### config.mk
export PLATFORM = ihp-sg13g2
export DESIGN_NAME = plane_hit_detector
export DESIGN_NICKNAME = d
export VERILOG_FILES = /design/src/rtl/plane_game_pkg.sv /design/src/rtl/aabb_overlap.sv /design/src/rtl/plane_hit_detector.sv
export SDC_FILE = /design/constraint.sdc
export NUM_CORES = 1
export LEC_CHECK = 0
export BUFFER_PORTS_ARGS = -buffer_cell sg13g2_buf_2
export CORE_MARGIN = 20
export CORE_UTILIZATION = 33
export CTS_CLUSTER_DIAMETER = 40
export CTS_CLUSTER_SIZE = 8
export DETAILED_ROUTE_END_ITERATION = 16
export GPL_TIMING_DRIVEN = 0
export PLACE_DENSITY = 0.57
export SLEW_MARGIN = 20
export SYNTH_ARGS = -nofsm -noshare
export SYNTH_HDL_FRONTEND = slang
export SYNTH_SLANG_ARGS = --single-unit
### constraint.sdc
create_clock -name clk -period 1.9 [get_ports clk]
set_input_delay 0.095 -clock clk [delete_from_list [all_inputs] [get_ports clk]]
set_output_delay 0.095 -clock clk [all_outputs]
set_load 0.05 [all_outputs]
### src/rtl/plane_game_pkg.sv
`default_nettype none
// ============================================================================
//  Module  : plane_game_pkg
//  Purpose : Shared definitions for the plane game datapath: coordinate
//            width, screen geometry, default box sizes and the hit-detector
//            scan state encoding.
//  Ports   : none (package)
//  Rev     : 1.0  initial release
// ============================================================================
package plane_game_pkg;

  localparam int COORD_W  = 11;
  localparam int SCREEN_W = 1024;
  localparam int SCREEN_H = 768;

  // Default collision box sizes in pixels.
  localparam int DEF_PLANE_W = 32;
  localparam int DEF_PLANE_H = 32;
  localparam int DEF_OBJ_W   = 32;
  localparam int DEF_OBJ_H   = 32;

  typedef enum logic [1:0] {
    IDLE   = 2'd0,
    SNAP   = 2'd1,
    SCAN   = 2'd2,
    REPORT = 2'd3
  } state_t;

endpackage
`default_nettype wire

### src/rtl/aabb_overlap.sv
`default_nettype none
// ============================================================================
//  Module  : aabb_overlap
//  Purpose : Combinational axis-aligned bounding-box overlap test between the
//            plane box and one obstacle box. Sums are formed one bit wider
//            than the coordinates so a box near the right/bottom edge of the
//            coordinate range never wraps. Touching edges are not a hit.
//  Ports   : px, py   plane top-left corner
//            ox, oy   obstacle top-left corner
//            valid    obstacle slot occupied
//            hit      boxes overlap and slot is occupied
//  Rev     : 1.0  initial release
// ============================================================================
module aabb_overlap
  import plane_game_pkg::*;
#(
  parameter int PLANE_W = DEF_PLANE_W,
  parameter int PLANE_H = DEF_PLANE_H,
  parameter int OBJ_W   = DEF_OBJ_W,
  parameter int OBJ_H   = DEF_OBJ_H
) (
  input  logic [COORD_W-1:0] px,
  input  logic [COORD_W-1:0] py,
  input  logic [COORD_W-1:0] ox,
  input  logic [COORD_W-1:0] oy,
  input  logic               valid,
  output logic               hit
);

  localparam int EXT_W = COORD_W + 1;

  logic [EXT_W-1:0] px_e, py_e, ox_e, oy_e;
  logic [EXT_W-1:0] px_end, py_end, ox_end, oy_end;

  assign px_e   = {1'b0, px};
  assign py_e   = {1'b0, py};
  assign ox_e   = {1'b0, ox};
  assign oy_e   = {1'b0, oy};
  assign px_end = px_e + EXT_W'(PLANE_W);
  assign py_end = py_e + EXT_W'(PLANE_H);
  assign ox_end = ox_e + EXT_W'(OBJ_W);
  assign oy_end = oy_e + EXT_W'(OBJ_H);

  assign hit = valid
             & (px_e < ox_end) & (ox_e < px_end)
             & (py_e < oy_end) & (oy_e < py_end);

endmodule
`default_nettype wire

### src/rtl/plane_hit_detector.sv
`default_nettype none
// ============================================================================
//  Module  : plane_hit_detector
//  Purpose : Once per video frame, snapshots the plane position and scans the
//            obstacle table one slot per cycle through a 1-deep read pipeline,
//            testing each slot for box overlap. Overlapping slots are reported
//            for clearing; a hit on the frame pulses planehit, costs a life
//            and (optionally) starts an invulnerability cooldown.
//  Ports   : clk, rst             clock, synchronous active-high reset
//            frame_tick           frame strobe, starts a scan when idle
//            plane_x, plane_y     plane top-left position
//            obj_idx              obstacle table read address
//            obj_x, obj_y         obstacle position, 1 cycle after obj_idx
//            obj_valid            obstacle slot occupied, same timing
//            planehit             1-cycle pulse when a hit is accepted
//            clr_valid, clr_idx   request to clear an overlapping slot
//            lives                remaining lives
//            game_over            sticky once lives reach zero
//            busy                 scan in progress (SNAP/SCAN/REPORT)
//  Config  : HIT_COOLDOWN_EN  defined -> frames of invulnerability after a
//            hit; undefined -> every hit frame is accepted.
//  Rev     : 1.0  initial release
// ============================================================================
module plane_hit_detector
  import plane_game_pkg::*;
#(
  parameter int NUM_OBJ  = 8,
  parameter int PLANE_W  = DEF_PLANE_W,
  parameter int PLANE_H  = DEF_PLANE_H,
  parameter int OBJ_W    = DEF_OBJ_W,
  parameter int OBJ_H    = DEF_OBJ_H,
  parameter int LIVES    = 3,
  parameter int COOLDOWN = 60,
  localparam int IDX_W   = $clog2(NUM_OBJ)
) (
  input  logic               clk,
  input  logic               rst,
  input  logic               frame_tick,
  input  logic [COORD_W-1:0] plane_x,
  input  logic [COORD_W-1:0] plane_y,
  output logic [IDX_W-1:0]   obj_idx,
  input  logic [COORD_W-1:0] obj_x,
  input  logic [COORD_W-1:0] obj_y,
  input  logic               obj_valid,
  output logic               planehit,
  output logic               clr_valid,
  output logic [IDX_W-1:0]   clr_idx,
  output logic [2:0]         lives,
  output logic               game_over,
  output logic               busy
);

  state_t             state_q, state_d;
  logic [IDX_W-1:0]   obj_idx_q, obj_idx_d;
  logic [COORD_W-1:0] px_q, px_d;
  logic [COORD_W-1:0] py_q, py_d;
  logic               hit_any_q, hit_any_d;
  logic               clr_valid_q, clr_valid_d;
  logic [IDX_W-1:0]   clr_idx_q, clr_idx_d;
  logic [2:0]         lives_q, lives_d;
  logic               game_over_q, game_over_d;
  logic               cooldown_zero;

  // Slot whose data is on obj_x/obj_y this cycle: the address of last cycle.
  logic [IDX_W-1:0]   cmp_idx;
  logic               slot_hit;

  assign cmp_idx = obj_idx_q - IDX_W'(1);

`ifdef HIT_COOLDOWN_EN
  logic [7:0] cooldown_q, cooldown_d;
  assign cooldown_zero = (cooldown_q == 8'd0);
`else
  logic unused_cooldown;
  assign unused_cooldown = ^8'(COOLDOWN);
  assign cooldown_zero   = 1'b1;
`endif

  aabb_overlap #(
    .PLANE_W (PLANE_W),
    .PLANE_H (PLANE_H),
    .OBJ_W   (OBJ_W),
    .OBJ_H   (OBJ_H)
  ) u_aabb (
    .px    (px_q),
    .py    (py_q),
    .ox    (obj_x),
    .oy    (obj_y),
    .valid (obj_valid),
    .hit   (slot_hit)
  );

  always_comb begin
    state_d     = state_q;
    obj_idx_d   = obj_idx_q;
    px_d        = px_q;
    py_d        = py_q;
    hit_any_d   = hit_any_q;
    clr_valid_d = 1'b0;
    clr_idx_d   = clr_idx_q;
    lives_d     = lives_q;
    game_over_d = game_over_q;
    planehit    = 1'b0;
`ifdef HIT_COOLDOWN_EN
    cooldown_d  = cooldown_q;
`endif

    case (state_q)
      IDLE: begin
        if (frame_tick) begin
          state_d   = SNAP;
          px_d      = plane_x;
          py_d      = plane_y;
          obj_idx_d = '0;
          hit_any_d = 1'b0;
`ifdef HIT_COOLDOWN_EN
          if (cooldown_q != 8'd0) cooldown_d = cooldown_q - 8'd1;
`endif
        end
      end

      // Slot 0 address is on the bus; its data arrives next cycle.
      SNAP: begin
        state_d   = SCAN;
        obj_idx_d = obj_idx_q + IDX_W'(1);
      end

      SCAN: begin
        obj_idx_d = obj_idx_q + IDX_W'(1);
        if (slot_hit) begin
          clr_valid_d = 1'b1;
          clr_idx_d   = cmp_idx;
          hit_any_d   = 1'b1;
        end
        // Address has wrapped to 0: this cycle compares the final slot.
        if (obj_idx_q == '0) begin
          state_d   = REPORT;
          obj_idx_d = '0;
        end
      end

      REPORT: begin
        state_d = IDLE;
        if (hit_any_q && cooldown_zero && !game_over_q) begin
          planehit = 1'b1;
          lives_d  = lives_q - 3'd1;
          if (lives_q == 3'd1) game_over_d = 1'b1;
`ifdef HIT_COOLDOWN_EN
          cooldown_d = 8'(COOLDOWN);
`endif
        end
      end

      default: state_d = IDLE;
    endcase
  end

  always_ff @(posedge clk) begin
    if (rst) begin
      state_q     <= IDLE;
      obj_idx_q   <= '0;
      px_q        <= '0;
      py_q        <= '0;
      hit_any_q   <= 1'b0;
      clr_valid_q <= 1'b0;
      clr_idx_q   <= '0;
      lives_q     <= 3'(LIVES);
      game_over_q <= 1'b0;
`ifdef HIT_COOLDOWN_EN
      cooldown_q  <= 8'd0;
`endif
    end else begin
      state_q     <= state_d;
      obj_idx_q   <= obj_idx_d;
      px_q        <= px_d;
      py_q        <= py_d;
      hit_any_q   <= hit_any_d;
      clr_valid_q <= clr_valid_d;
      clr_idx_q   <= clr_idx_d;
      lives_q     <= lives_d;
      game_over_q <= game_over_d;
`ifdef HIT_COOLDOWN_EN
      cooldown_q  <= cooldown_d;
`endif
    end
  end

  assign obj_idx   = obj_idx_q;
  assign clr_valid = clr_valid_q;
  assign clr_idx   = clr_idx_q;
  assign lives     = lives_q;
  assign game_over = game_over_q;
  assign busy      = (state_q != IDLE);

endmodule
`default_nettype wire

==> results of run 1 <==
==> final cells by class <==
type                       instances  share of cell area, %
buffer                            19                   3.29
clock buffer                       9                   2.23
clock inverter                     4                  0.372
inverter                          15                   1.39
multi-input combinational        289                   46.9
sequential                        36                   30.1
tie                               36                   4.46
timing repair buffer              76                   11.2
==> power breakdown <==
group	switching, mW	internal, mW
registers	0.0271	1.08
logic	0.223	0.167
clock network	0.188	0.180
==> registers in the layout (all words and copies together), names as in the netlist <==
name	count
hit_any_q	1
lives	3
state_q	2
clr_idx	3
py_q	11
obj_idx	3
game_over	1
clr_valid	1
px_q	11
==> cells in the final DEF, fill, tap and decap left out, types with 9 or more instances in the layout <==
cell type,instances
tiehi,36
buf_2,61
inv_1,19
nor2b_1,22
buf_4,9
o21ai_1,23
nand2_1,55
nand3_1,10
buf_1,31
a221oi_1,13
dfrbpq_1,36
a21oi_1,46
nor2_1,22
nand2b_1,31
==> critical path, cell delays in order (launching register included) <==
cell      delay [ns]
dfrbpq_1        0.18
buf_2           0.07
buf_1           0.15
nand4_1         0.21
o21ai_1         0.08
nand4_1         0.16
nor3_1          0.13
a21oi_1         0.17
nor4_2          0.25
mux2_1          0.21
==> kinds of logic after synthesis <==
kind of cell	share of synthesized area [%]
compound gates	19.9
other cells	0.152
flops	36.8
buf+inv	5.72
xor+xnor	3.03
simple gates	32.5
mux	1.89
==> metal layers <==
metal	wire length, um	GRT usage, %	up-vias
Metal3	4440	8.47	42
Metal2	5820	14.2	1188
Metal5	0	0	-
Metal1	-	-	1475
Metal4	123	0	0
==> stage by stage <==
stage          std cells  total power [mW]  setup WS (ns)  utilization, %
4_1_cts              484              1.88          0.176            41.6
2_1_floorplan        395              1.38          0.498               -
3_5_place_dp         471              1.51          0.181            40.5
3_3_place_gp         453              1.49          0.275            39.6
5_1_grt              484              1.96         0.0212            41.6
6_report             484              1.87          0.178            41.6
==> worst paths after layout <==
check / to / slack, ns / cells past startpoint
worst min register to register: hit_any_q$_SDFFE_PP0P_ / 0.31 / 2
worst max-delay path: clr_idx[0]$_SDFFE_PP0P_ / 0.18 / 9
worst max register to register: clr_idx[0]$_SDFFE_PP0P_ / 0.18 / 9
worst min-delay path: px_q[9]$_SDFFE_PP0P_ / 0.04 / 3
==> results.cfg, run 1 <==
[yosys]
synth.most_common_cell = nand2_1
yosys_warnings = 1
syn_inst = 360
seq_area_frac_synth_pct = 36.8
yosysTopAreaCell = dfrbpq_1
synth_area_mm2 = 0.00479
synth.distinct_cells = 30
synthTopCellsByCount = nand2_1, a21oi_1, dfrbpq_1
yosysTopAreaCellShare_pct = 36.8
synth.area.top_cells = dfrbpq_1, a21oi_1, nand2_1
ys_seq_elements = 36
synth_area_per_cell_um2 = 13.3
synth-main-ff-cell = dfrbpq_1

[worst_setup_path]
worst_ep_arrival_time_ns = 1.83
endpoint_kind = flop
crit_start = py_q[7]$_SDFFE_PP0P_
r2r_start = py_q[7]$_SDFFE_PP0P_
cp_max_fo = 8
crit_required_ns = 2.01
setup.worst_path.class = flop to flop
critPathLaunchType = flop

[timing]
finClkSkew_ns = 0.00637
fmax_mhz = 581
whs_ns = 0.0394
setup_viol = 0
fin_crit_ns = 1.72
worst_slew_pin_slew_ns = 0.359
final_hold_viol_count = 0
drv_slew = 0
finalSetupTns_ns = 0
slew_headroom_pct = 85.7
drv_fanout = 0
fin_crit_sh_pct = 90.6
rsz0062_at_grt = no

[floorplan]
floorplan.initialDensity_pct = 34.1
die_area_mm2 = 0.0258
fp.dieW_um = 160
coreArea_mm2 = 0.0141
die_h_um = 160
floorplan.io_pins = 61
tap_cells = 0
placementRows = 31

[global_routing]
grt_antenna_before_repair = 0
grt_pass1_vias = 2751
grtUsageTotal_pct = 5.51
grt_start_max_net_pins = 9
gr-total-overflow = 0
grt_pass1_wl_um = 16500

[clocking]
cts_tree = built
clock_latency_ns = 0.22
hold_buffers = 0
cts_resized = 0
cts-buffers-inserted = 9
h-tree-depth = 3
clockBufferDepth = 2
clkTransAtPathRegs_ns = 0.04
cts_sinks = 36
cts_setup_buffers = 0
clockRootBuffer = buf_4

[final_layout]
final-seq-area_mm2 = 0.00176
drive_gt1_share_pct = 15.5
fillers = 934
multiInputGateArea_mm2 = 0.00275
design_area_mm2 = 0.00585
fin_nets = 530
area_growth_pct = 22.2
num_antenna_cells = 0

[place]
dpl_cell_area_mm2 = 0.00570
dp.final_hpwl_um = 8610
port_buffers = 58
place_congestion = 0.509

[routing]
postRouteAntennaNets = 0
vias = 2705
drt-vias-per-instance = 5.59
drc = 0
drt_iter0_drc = 149
firstDrtPassIters = 4
postRouteWirelength_um = 10400
wl_per_cell_um = 21.5

[power]
p_per_area_mw_per_mm2 = 319
p_leak_nw = 527
peakVddDrop_v = 0.00348

[hold_path]
hold_class = input pin to flop
min_from = plane_x[9]

[run]
max_cap_viol_count = 0

[status]
run_status = finished, final reports clean
Note: power is estimated with default switching activity, not from simulation.
==> run 2: changes to the inputs <==
Settings changed: CORE_ASPECT_RATIO set to 0.7.
==> run 2 against run 1 <==
Compared with the run above: total power up 11%; clock-buffer cell count unchanged; final area up 1.5%; combinational power about the same; largest cell class unchanged; largest power group unchanged.
==> results.cfg, run 2 (synthesis results as in run 1) <==
[clocking]
clock_latency_ns = 0.17
clockBufferDepth = 2
cts_resized = 0
clockRootBuffer = buf_8
h-tree-depth = 3
cts_tree = built
cts-buffers-inserted = 9
cts_sinks = 36
clkTransAtPathRegs_ns = 0.03

[routing]
drt_iter0_drc = 78
wl_metal2_um = 5420
firstDrtPassIters = 4
postRouteAntennaNets = 0
vias = 2670
postRouteWirelength_um = 10700
dr_wl_metal4_um = 136
drt-vias-per-instance = 5.51
wl_per_cell_um = 22.2
drc = 0
route.metal3.wl_um = 5180

[global_routing]
grtUsageTotal_pct = 5.67
grt_pass1_wl_um = 16900
gr-total-overflow = 0
grt_start_max_net_pins = 9
grt_antenna_before_repair = 0
grt_pass1_vias = 2849

[timing]
fmax_mhz = 570
whs_ns = 0.0975
fin_crit_ns = 1.75
finClkSkew_ns = 0.00170
drv_fanout = 0
setup_viol = 0
fin_crit_sh_pct = 92.3
rsz0062_at_grt = no
final_hold_viol_count = 0
finalSetupTns_ns = 0
slew_headroom_pct = 88.5
worst_slew_pin_slew_ns = 0.288
drv_slew = 0

[floorplan]
placementRows = 25
floorplan.io_pins = 61
die_h_um = 141
fp.dieW_um = 184
tap_cells = 0
coreArea_mm2 = 0.0136
floorplan.initialDensity_pct = 35.3
die_area_mm2 = 0.0259

[worst_setup_path]
crit_start = px_q[5]$_SDFFE_PP0P_
cp_max_fo = 8
endpoint_kind = flop
r2r_start = px_q[5]$_SDFFE_PP0P_
worstPathCellList = buf_8 > buf_1 > and3_2 > nand3_1 > a221oi_1 > and3_1 > a22oi_1 > nor4_2 > buf_2 > mux2_1
cpMaxStageDelayCell = a221oi_1
crit_path_max_incr_delay_ns = 0.21
crit_family = simple AND/OR/NAND/NOR gates
worst-path-buf-inv = 3
crit_required_ns = 1.95
worst_ep_arrival_time_ns = 1.80
setup.worst_path.class = flop to flop
critPathLaunchType = flop

[final_layout]
fin_nets = 531
num_antenna_cells = 0
drive_gt1_share_pct = 15.7
stdcell_count = 485
final_common_cell = buf_2
area_growth_pct = 24.1
top_regs = px_q (11), py_q (11)
final_cell_mix = buf_2, nand2_1, a21oi_1
fillers = 875

[place]
port_buffers = 58
dp.cells = 471
place_congestion = 0.503
dp.final_hpwl_um = 8900

[hold_path]
min_from = plane_x[7]
hold_class = input pin to flop

[power]
p_leak_nw = 498
p_per_area_mw_per_mm2 = 348
total_power_mw = 2.07
peakVddDrop_v = 0.00350

[run]
max_cap_viol_count = 0

[status]
run_status = finished, final reports clean
-- run 2: cell count changes in the layout (fill, tap and decap cells not counted) --
| cell | delta |
|---|---|
| buf_8 | +9 |
| buf_2 | +1 |
| buf_4 | -9 |
-- run 2: layout make-up --
cell class	instances	area (um^2)	area share [%]
clock inverters	4	21.8	0.366
tie cells	36	261	4.40
plain buffers	19	192	3.24
flip-flops and latches	36	1760	29.7
clock buffers	9	212	3.57
inverters	15	81.6	1.37
multi-input cells	289	2750	46.2
repair buffers	77	666	11.2
-- run 2: final timing paths --
| check | end | slack (ns) | cells past startpoint |
|---|---|---|---|
| worst max-delay path | clr_idx[2]$_SDFFE_PP0P_ | 0.15 | 10 |
| worst min-delay path | px_q[7]$_SDFFE_PP0P_ | 0.1 | 3 |
| worst max register to register | clr_idx[2]$_SDFFE_PP0P_ | 0.15 | 10 |
| worst min register to register | hit_any_q$_SDFFE_PP0P_ | 0.31 | 2 |
-- run 2: worst reg2reg max path: cells and delay by family, from the launching register on --
kind | cells | stage delay [ns]
flip-flops | 1 | 0.18
multiplexers | 1 | 0.17
AO/OA/AOI/OAI | 2 | 0.31
buffers and inverters | 3 | 0.35
AND/OR/NAND/NOR | 4 | 0.61
-- run 2: timing repair --
item                       CTS  global route
hold buffers                 0             0
setup buffers                0             1
setup endpoints to repair    0             3
-- run 2: report_power, final --
group          internal, mW  switching (mW)
logic                 0.167           0.222
registers              1.09          0.0290
clock network         0.353           0.211
total                  1.61           0.462
-- run 2: metrics by stage --
stage,util [%],area [um^2],setup slack (ns)
2_1_floorplan,-,5040,0.498
3_5_place_dp,42.0,5700,0.0941
3_3_place_gp,41.1,5570,0.200
5_1_grt,43.8,5940,0.0113
6_report,43.8,5940,0.147
4_1_cts,43.8,5930,0.0767
-- run 2: per-layer routing --
metal | GRT usage, % | vias to the layer above | share of wire (%)
Metal5 | 0 | - | 0
Metal4 | 0 | 0 | 1.3
Metal3 | 10.1 | 31 | 48
Metal2 | 12.8 | 1152 | 50
Metal1 | - | 1487 | -
